===== config.mk =====
export PLATFORM = ihp-sg13g2
export DESIGN_NAME = div16u8_seq
export DESIGN_NICKNAME = d
export VERILOG_FILES = /design/src/rtl/div16u8_seq.sv
export SDC_FILE = /design/constraint.sdc
export NUM_CORES = 1
export LEC_CHECK = 0
export BUFFER_PORTS_ARGS = -buffer_cell sg13g2_buf_2
export CORE_ASPECT_RATIO = 0.75
export CORE_MARGIN = 20
export CORE_UTILIZATION = 40
export DETAILED_ROUTE_END_ITERATION = 6
export GPL_TIMING_DRIVEN = 0
export PLACE_DENSITY = 0.59
export SYNTH_ARGS = -nofsm -noshare
export SYNTH_HDL_FRONTEND = slang
export SYNTH_SLANG_ARGS = --single-unit
export TNS_END_PERCENT = 5

===== constraint.sdc =====
create_clock -name clk -period 1.82 [get_ports clk]
set_input_delay 0.182 -clock clk [delete_from_list [all_inputs] [get_ports clk]]
set_output_delay 0.182 -clock clk [all_outputs]
set_load 0.1 [all_outputs]

===== src/rtl/div16u8_seq.sv =====
// Iterative restoring 16/8 unsigned divider with valid/ready handshakes.
// APPROX_LSB low quotient bits are skipped (forced to zero) to shorten latency.
module div16u8_seq #(
  parameter int APPROX_LSB = 0
) (
  input  logic        clk,
  input  logic        rst_n,
  input  logic        in_valid,
  output logic        in_ready,
  input  logic [15:0] A,
  input  logic [7:0]  B,
  output logic        out_valid,
  input  logic        out_ready,
  output logic [7:0]  Q,
  output logic [7:0]  R,
  output logic        div0,
  output logic        ovf
);

  localparam int ITER = 8 - APPROX_LSB;
  localparam logic [3:0] LAST = 4'(ITER - 1);

  typedef enum logic [1:0] {IDLE, CALC, DONE} state_t;

  state_t      state_q, state_d;
  logic [8:0]  p_q, p_d;
  logic [7:0]  s_q, s_d;
  logic [7:0]  quo_q, quo_d;
  logic [7:0]  b_q, b_d;
  logic [3:0]  cnt_q, cnt_d;
  logic [7:0]  q_q, q_d;
  logic [7:0]  r_q, r_d;
  logic        div0_q, div0_d;
  logic        ovf_q, ovf_d;

  logic [8:0]  t;
  logic [8:0]  p_sub;
  logic        qbit;

  // P stays below B, so the trial value fits in 9 bits and T - B fits in 8.
  assign t     = {p_q[7:0], s_q[7]};
  assign qbit  = (t >= {1'b0, b_q});
  assign p_sub = t - {1'b0, b_q};

  always_comb begin
    state_d = state_q;
    p_d     = p_q;
    s_d     = s_q;
    quo_d   = quo_q;
    b_d     = b_q;
    cnt_d   = cnt_q;
    q_d     = q_q;
    r_d     = r_q;
    div0_d  = div0_q;
    ovf_d   = ovf_q;
    case (state_q)
      IDLE: begin
        if (in_valid) begin
          if (B == 8'h00) begin
            state_d = DONE;
            div0_d  = 1'b1;
            ovf_d   = 1'b0;
            q_d     = 8'hFF;
            r_d     = 8'hFF;
          end else if (A[15:8] >= B) begin
            state_d = DONE;
            div0_d  = 1'b0;
            ovf_d   = 1'b1;
            q_d     = 8'hFF;
            r_d     = 8'hFF;
          end else begin
            state_d = CALC;
            p_d     = {1'b0, A[15:8]};
            s_d     = A[7:0];
            quo_d   = 8'h00;
            b_d     = B;
            cnt_d   = 4'd0;
          end
        end
      end
      CALC: begin
        p_d   = qbit ? p_sub : t;
        s_d   = {s_q[6:0], 1'b0};
        quo_d = {quo_q[6:0], qbit};
        cnt_d = cnt_q + 4'd1;
        if (cnt_q == LAST) begin
          state_d = DONE;
          q_d     = quo_d << APPROX_LSB;
          r_d     = (APPROX_LSB == 0) ? p_d[7:0] : 8'h00;
          div0_d  = 1'b0;
          ovf_d   = 1'b0;
        end
      end
      DONE: begin
        if (out_ready) state_d = IDLE;
      end
      default: state_d = IDLE;
    endcase
  end

  always_ff @(posedge clk) begin
    if (!rst_n) begin
      state_q <= IDLE;
      p_q     <= 9'd0;
      s_q     <= 8'd0;
      quo_q   <= 8'd0;
      b_q     <= 8'd0;
      cnt_q   <= 4'd0;
      q_q     <= 8'd0;
      r_q     <= 8'd0;
      div0_q  <= 1'b0;
      ovf_q   <= 1'b0;
    end else begin
      state_q <= state_d;
      p_q     <= p_d;
      s_q     <= s_d;
      quo_q   <= quo_d;
      b_q     <= b_d;
      cnt_q   <= cnt_d;
      q_q     <= q_d;
      r_q     <= r_d;
      div0_q  <= div0_d;
      ovf_q   <= ovf_d;
    end
  end

  assign in_ready  = (state_q == IDLE);
  assign out_valid = (state_q == DONE);
  assign Q         = q_q;
  assign R         = r_q;
  assign div0      = div0_q;
  assign ovf       = ovf_q;

endmodule


Word-level counts from Yosys, hierarchy flattened
Cells that the tools add are included.

storage, ports and cells
  output and inout bits = 20
  register bits = 55
  logic and storage cells = 71

cells by class
  equality and inequality tests = 9
  add/subtract/negate cells = 2
  muxes and demuxes = 39
  bitwise gates (word level) = 2
  magnitude comparators = 2
  reductions and logical operators = 7

operators by type and width
  kind                                                   number
  2-to-1 mux 8 bit                                       12
  one-hot mux 8 bit (2 select lines)                     4
  2-to-1 mux 7 bit                                       3
  one-hot mux 7 bit (2 select lines)                     1
  2-to-1 mux 4 bit                                       3
  AND reduction 4 bit                                    3
  2-to-1 mux 2 bit                                       5
  >= comparator 9 x 8 -> 1 bit                           1
  >= comparator 8 bit                                    1
  zero test 8 bit                                        1
  inequality test 2 bit, second input constant           4
  one-hot mux 4 bit (2 select lines)                     1
  subtractor 8 bit                                       1
  2-to-1 mux 1 bit                                       7
  one-hot mux 2 bit (3 select lines)                     1
  adder 4 x 1 -> 4 bit, second input constant            1
  equality test 4 x 3 -> 1 bit, second input constant    1
  one-hot mux 1 bit (2 select lines)                     2
  inequality test 3 x 1 -> 1 bit, second input constant  1
  AND reduction 3 bit                                    1
  equality test 2 x 1 -> 1 bit, second input constant    1
  equality test 2 bit, second input constant             1
  zero test 2 bit                                        1
  inequality test 2 x 1 -> 1 bit, second input constant  1
  other kinds (2)                                        3

Depth between registers and ports, before layout
Gate-level depths: netlist of the first run.

  depth in word-level cells = 5
  mapped depth = 9
  depth with buffers taken out = 7

Worst setup path after synthesis of the first run
OpenSTA, ideal clock, no wires.

  kind = register -> register
  start = register state_q[0]
  end = register b_q[1]
  required time = 1.703 ns
  library setup time = 0.117 ns
  path buffers = 1
  path slack = -0.154 ns
  data arrival time = 1.857 ns
  period minus slack after synthesis = 1.974 ns
  cell stages (with the launch flop) = 9
  cells stage by stage = dfrbpq_1 -> nor2_1 -> nand4_1 -> nor4_1 -> a21o_1 -> a22oi_1 -> buf_2 -> mux2_2 -> and2_1

between the ends
  cells in the longest elaborated chain, start to end = 2

ends and longest elaborated chain
  what                                  line  source
  start, declared                       25    state_t state_q, state_d;
  start signal, assigned                114   state_q <= state_d;
  zero test 2 bit                       -
  net in_ready                          9     output logic in_ready,
  AND reduction 4 bit (no source line)  -
  end signal, assigned                  107   b_q <= 8'd0;
  end signal, assigned                  118   b_q <= b_d;
  end, declared                         29    logic [7:0] b_q, b_d;

The timed path passes the listed nets, and every way through them passes these cells.
A chain may end at the register's enable or synchronous reset.

Worst setup path after layout of the first run
  start = register p_q[3]
  end = register p_q[3]

between the ends
  cells in the longest elaborated chain, start to end = 3

ends and longest elaborated chain
  what                                line  source
  start, declared                     26    logic [8:0] p_q, p_d;
  start signal, assigned              115   p_q <= p_d;
  >= comparator 9 x 8 -> 1 bit        42    assign qbit = (t >= {1'b0, b_q});
  2-to-1 mux 8 bit                    82    p_d = qbit ? p_sub : t;
  one-hot mux 8 bit (2 select lines)  56    case (state_q)

Every way passes these cells.

==> results of run 1 <==
[cell families after synthesis]
group / count (synthesis) / synth area share (%)
AOI/OAI and AO/OA: 91 / 15.7
xor gates and xnor gates: 15 / 3.62
buffers and inverters: 46 / 5.55
DFF: 55 / 44.8
muxes: 19 / 5.77
other: 1 / 0.121
and+or+nand+nor: 164 / 24.4
[power breakdown]
| group | switching, uW | internal (uW) |
|---|---|---|
| logic | 620 | 397 |
| registers | 79.6 | 1820 |
| clock network | 295 | 366 |
[Yosys cell counts, types with 4 or more instances]
cell type  count  area (sq um)
nand2b_1      30           272
nand2_1       20           145
nor4_1         8          87.1
o21ai_1       31           281
a21oi_1       28           254
nand4_1        8          87.1
xnor2_1       11           160
dfrbpq_1      55          2690
nand3_1        7          63.5
and3_1         4          50.8
and2_1        12           109
inv_1         27           147
a22oi_1       12           130
nor2_1        39           283
buf_1         11          79.8
a21o_1         5          63.5
a221oi_1      15           218
mux2_1        18           327
nor3_1        11          99.8
nor2b_1       14           127
buf_2          5          45.4
xor2_1         4          58.1
[metal layers]
layer | up-vias | wire length, um | global-route usage, %
Metal3 | 45 | 6800 | 12.8
Metal4 | 0 | 302 | 0
Metal2 | 1404 | 6320 | 15.3
Metal1 | 1627 | - | -
Metal5 | - | 0 | 0
[cell type report]
| class | instances | share of cell area [%] |
|---|---|---|
| multi-input combinational | 289 | 41.3 |
| clock buffer | 9 | 2.94 |
| inverter | 27 | 2.03 |
| clock inverter | 1 | 0.0753 |
| sequential | 55 | 37.3 |
| tie | 55 | 5.52 |
| timing repair buffer | 70 | 8.31 |
| buffer | 19 | 2.59 |
[worst register-to-register path, delay by kind of cell (launching register included)]
| family | cells | stage delay (ns) |
|---|---|---|
| AO/OA/AOI/OAI | 3 | 0.43 |
| XOR/XNOR | 1 | 0.13 |
| buffers and inverters | 2 | 0.25 |
| flip-flops | 1 | 0.25 |
| AND/OR/NAND/NOR | 3 | 0.50 |
[state kept, by name, indices dropped and copies added (netlist names)]
name / cells
quo_q: 7
state_q: 2
b_q: 8
s_q: 8
div0: 1
Q: 8
R: 8
ovf: 1
p_q: 8
cnt_q: 4
[through the flow]
| step | cell area [sq um] | TNS (ns) | cells | total power [uW] | utilization [%] |
|---|---|---|---|---|---|
| after floorplan | 6410 | 0 | 445 | 2650 | - |
| after global placement | 6810 | 0 | 490 | 2880 | 47.3 |
| after detailed placement | 6950 | -5.03 | 508 | 2910 | 48.2 |
| after CTS | 7190 | 0 | 521 | 3590 | 49.9 |
| after global routing | 7230 | 0 | 525 | 3750 | 50.2 |
| final | 7230 | 0 | 525 | 3580 | 50.2 |
[final timing paths]
| kind | from | end | slack (ns) | cells after the start |
|---|---|---|---|---|
| max reg2reg | p_q[3]$_SDFFE_PN0P_ | p_q[3]$_SDFFE_PN0P_ | 0.12 | 9 |
| max | p_q[3]$_SDFFE_PN0P_ | p_q[3]$_SDFFE_PN0P_ | 0.12 | 9 |
| min | A[0] | s_q[0]$_SDFFE_PN0P_ | 0.19 | 3 |
| min reg2reg | Q[1]$_SDFFE_PN0P_ | Q[1]$_SDFFE_PN0P_ | 0.30 | 2 |
[what timing repair did]
| action | in CTS | in global routing |
|---|---|---|
| setup endpoints to repair | 16 | 19 |
| setup buffers | 3 | 4 |
| hold buffers | 0 | 0 |
| endpoints found under the hold margin | 0 | 0 |
| resized for setup | 1 | 3 |
| pin swaps | 2 | 2 |
==> results_dict.tcl, run 1 <==
set metrics [dict create \
    slew_violations 0 \
    ys.flop_type "dfrbpq_1" \
    avgViaCountPerCell 5.86 \
    hpwl_mm 10.9 \
    period_share_pct 93.6 \
    power.leakage_uw 0.473 \
    start_kind "register" \
    cts_buffer_depth 2 \
    crit_required_ns 1.85 \
    fin_hold_ws_ns 0.189 \
    worst_ep_arrival_time_ns 1.73 \
    layout.nets 554 \
    ys_ff_latch 55 \
    vias 3076 \
    num_rows 27 \
    drc 0 \
    period_needed_ns 1.70 \
    criticalPathCategory "register to register" \
    slowest_delay_ns 0.25 \
    taps 0 \
    grt_pass1_wl_mm 21.3 \
    avgRoutedWirePerCell_um 25.6 \
    die_area_sq_um 26500 \
    cts_sinks 55 \
    synth_warnings 1 \
    layout_common_cells "buf_2, dfrbpq_1, tiehi, nor2_1, o21ai_1" \
    syn_to_final_growth_pct 20.3 \
    cellPowerDensity_nw_per_um2 495 \
    crit_slowest_cell "dfrbpq_1" \
    min_path_type "input port to register" \
    num_io_pins 48 \
    layout-drive-gt1-share_pct 14.3 \
    grt_antenna_before_repair 0 \
    irDropWorstVdd_uv 3860 \
    diodes 0 \
    fin_skew_ns 0.00528 \
    clock-root-buffer "buf_8" \
    grt_use_total_pct 6.97 \
    clk_pin_slew_ns 0.03 \
    cp_top_family "simple AND/OR/NAND/NOR gates" \
    mostFrequentLayoutCell "buf_2" \
    die_h_um 146 \
    pre_cts_ws_ns -0.341 \
    layout_setup_ws_ns 0.117 \
    multiInputGateArea_sq_um 2980 \
    max_freq_ghz 0.587 \
    synth.distinct_cells 34 \
    dr.pass1.iters 7 \
    grt_max_degree 9 \
    cts_tree "done" \
    fp.coreArea_sq_um 14400 \
    grt_setup_unrepaired "no" \
    worst_slew_pin_slew_ns 0.371 \
    setup_viol 0 \
    drt-initial-drc-count 139 \
    cap_violations 0 \
    initial_core_util_pct 41.7 \
    clkLatencyLatePin_ns 0.18 \
    max-slew-margin-rel_pct 85.2 \
    final_hold_viol_count 0 \
    ys_seq_area_share_pct 44.8 \
    critPathCaptureType "register" \
    crit_buf_inv 2 \
    crit_path_frequent_cell "buf_2" \
    critPathMaxFanout 8 \
    routed_wl_mm 13.4 \
    synth_area_sq_um 6010 \
    htreeDepth 3 \
    status "complete, no violations" \
    seq_area_sq_um 2690 \
    ant_nets 0 \
    gp_congestion 0.520 \
    syn_avg_cell_area_sq_um 15.4 \
    drv_fanout 0 \
    nFillCells 881 \
    postSynthCellCount 391 \
    grt_pass1_vias 3279 \
    grt.overflow.total 0 \
    cts_buffers 9 \
    io_buffers 45 \
    crit_chain "nor2b_1, o21ai_1, or4_1, a22oi_1, buf_2, buf_2, nand2_1, xnor2_1, a221oi_1" \
    die-width_um 182 \
]
(Power assumes the default switching activity.)
==> run 2: changes to the inputs <==
--- a/config.mk
+++ b/config.mk
@@ -9,6 +9,7 @@
 export CORE_ASPECT_RATIO = 0.75
 export CORE_MARGIN = 20
 export CORE_UTILIZATION = 40
+export CTS_BUF_LIST = sg13g2_buf_8 sg13g2_buf_16
 export DETAILED_ROUTE_END_ITERATION = 6
 export GPL_TIMING_DRIVEN = 0
 export PLACE_DENSITY = 0.59
==> constraint.sdc (replaced) <==
create_clock -name clk -period 2.18 [get_ports clk]
set_input_delay 0.218 -clock clk [delete_from_list [all_inputs] [get_ports clk]]
set_output_delay 0.218 -clock clk [all_outputs]
set_load 0.1 [all_outputs]
==> run 2 against run 1 <==
Effect of this change:
- final area down 0.95%
- utilization fell by 0.48 points
- critical path depth up 3
- wire length decreased by 1.4%
- register-to-register slack improved by 0.11 ns
==> results_dict.tcl, run 2 (synthesis results as in run 1) <==
set metrics [dict create \
    cap_violations 0 \
    final.setup.tns_ns 0 \
    die_area_sq_um 26500 \
    setup_viol 0 \
    cts_buffers 9 \
    grt_pass1_vias 3211 \
    start_kind "input port" \
    ant_nets 0 \
    cts_buffer_depth 2 \
    min_path_type "input port to register" \
    crit_required_ns 2.22 \
    post-route-util_pct 49.7 \
    layout_common_cells "dfrbpq_1, tiehi, buf_2, nor2_1, o21ai_1" \
    cts_sinks 55 \
    io_buffers 45 \
    period_needed_ns 1.98 \
    postCtsSetupBuffers 0 \
    gp_congestion 0.520 \
    die_h_um 146 \
    htreeDepth 3 \
    routed_wl_mm 13.2 \
    final_hold_viol_count 0 \
    grt_pass1_wl_mm 20.8 \
    vias 3003 \
    hpwl_mm 10.8 \
    layout.nets 547 \
    taps 0 \
    fin_skew_ns 0.00167 \
    period_share_pct 90.9 \
    drc 0 \
    crit_chain "buf_2, nand2b_1, a221oi_1, o21ai_1, a221oi_1, or2_2, buf_8, buf_1, buf_8, buf_1, nor2_1, nor3_1" \
    grt_use_total_pct 6.85 \
    grt_antenna_before_repair 0 \
    syn_to_final_growth_pct 19.1 \
    slowest_delay_ns 0.33 \
    pre_cts_ws_ns 0.0318 \
    clkLatencyLatePin_ns 0.18 \
    critPathCaptureType "register" \
    drv_fanout 0 \
    max-slew-margin-rel_pct 86.4 \
    drt-initial-drc-count 172 \
    num_rows 27 \
    cts_hold_buf 0 \
    cellPowerDensity_nw_per_um2 414 \
    diodes 0 \
    worst_ep_arrival_time_ns 2.02 \
    grt_max_degree 9 \
    clk_pin_slew_ns 0.03 \
    avgRoutedWirePerCell_um 25.5 \
    fp.coreArea_sq_um 14400 \
    dr.pass1.iters 4 \
    crit_slowest_cell "a221oi_1" \
    cts_resized 0 \
    num_io_pins 48 \
    layout-drive-gt1-share_pct 12.9 \
    power.leakage_uw 0.480 \
    cp_top_family "compound AO/OA/AOI/OAI gates" \
    cts_tree "done" \
    clock-root-buffer "buf_8" \
    layout_setup_ws_ns 0.199 \
    status "complete, no violations" \
    critPathMaxFanout 8 \
    avgViaCountPerCell 5.80 \
    die-width_um 182 \
    slew_violations 0 \
    max_freq_ghz 0.505 \
    crit_buf_inv 5 \
    initial_core_util_pct 41.7 \
    grt.overflow.total 0 \
    grt_setup_unrepaired "no" \
    irDropWorstVdd_uv 15700 \
    worst_slew_pin_slew_ns 0.342 \
    criticalPathCategory "input port to register" \
]
-- run 2: final timing paths --
check                                        startpoint  cells past startpoint                   to  slack (ns)
worst max-delay path                               B[1]                     12  s_q[4]$_SDFFE_PN0P_        0.20
worst min-delay path                               A[0]                      3  s_q[0]$_SDFFE_PN0P_        0.22
worst max register to register  state_q[0]$_SDFFE_PN0P_                     10  s_q[4]$_SDFFE_PN0P_        0.23
worst min register to register        Q[4]$_SDFFE_PN0P_                      2    Q[4]$_SDFFE_PN0P_        0.30
-- run 2: final cells by class --
| type | instances | area (sq um) |
|---|---|---|
| fill | 877 | 7240 |
| multi-input combinational | 289 | 2980 |
| sequential | 55 | 2690 |
| timing repair buffer | 63 | 539 |
| tie | 55 | 399 |
| clock buffer | 9 | 212 |
| buffer | 19 | 187 |
| inverter | 27 | 147 |
| clock inverter | 1 | 5.44 |
-- run 2: routing by layer --
metal	vias up	track usage (%)	wire (um)
Metal1	1609	-	-
Metal2	1353	14.9	6260
Metal3	41	12.7	6730
Metal4	0	0	235
Metal5	-	0	0
-- run 2: where the power goes --
part           switching, uW  total, uW  internal, uW
Sequential              66.8       1590          1520
Combinational            512        832           320
Clock                    240        546           305
Total                    819       2970          2150
-- run 2: worst register-to-register path, delay by kind of cell (launching register included) --
family	cells	stage delay [ns]
compound gates	1	0.27
buf+inv	4	0.52
flops	1	0.23
simple gates	5	0.79
-- run 2: metrics by stage --
| step | hold WS (ns) | total power, uW | area, sq um | cells |
|---|---|---|---|---|
| 2_1_floorplan | 0.273 | 2210 | 6400 | 445 |
| 3_3_place_gp | 0.289 | 2400 | 6810 | 490 |
| 3_5_place_dp | 0.290 | 2430 | 6940 | 508 |
| 4_1_cts | 0.214 | 2990 | 7160 | 518 |
| 5_1_grt | 0.221 | 3100 | 7160 | 518 |
| 6_report | 0.223 | 2970 | 7160 | 518 |
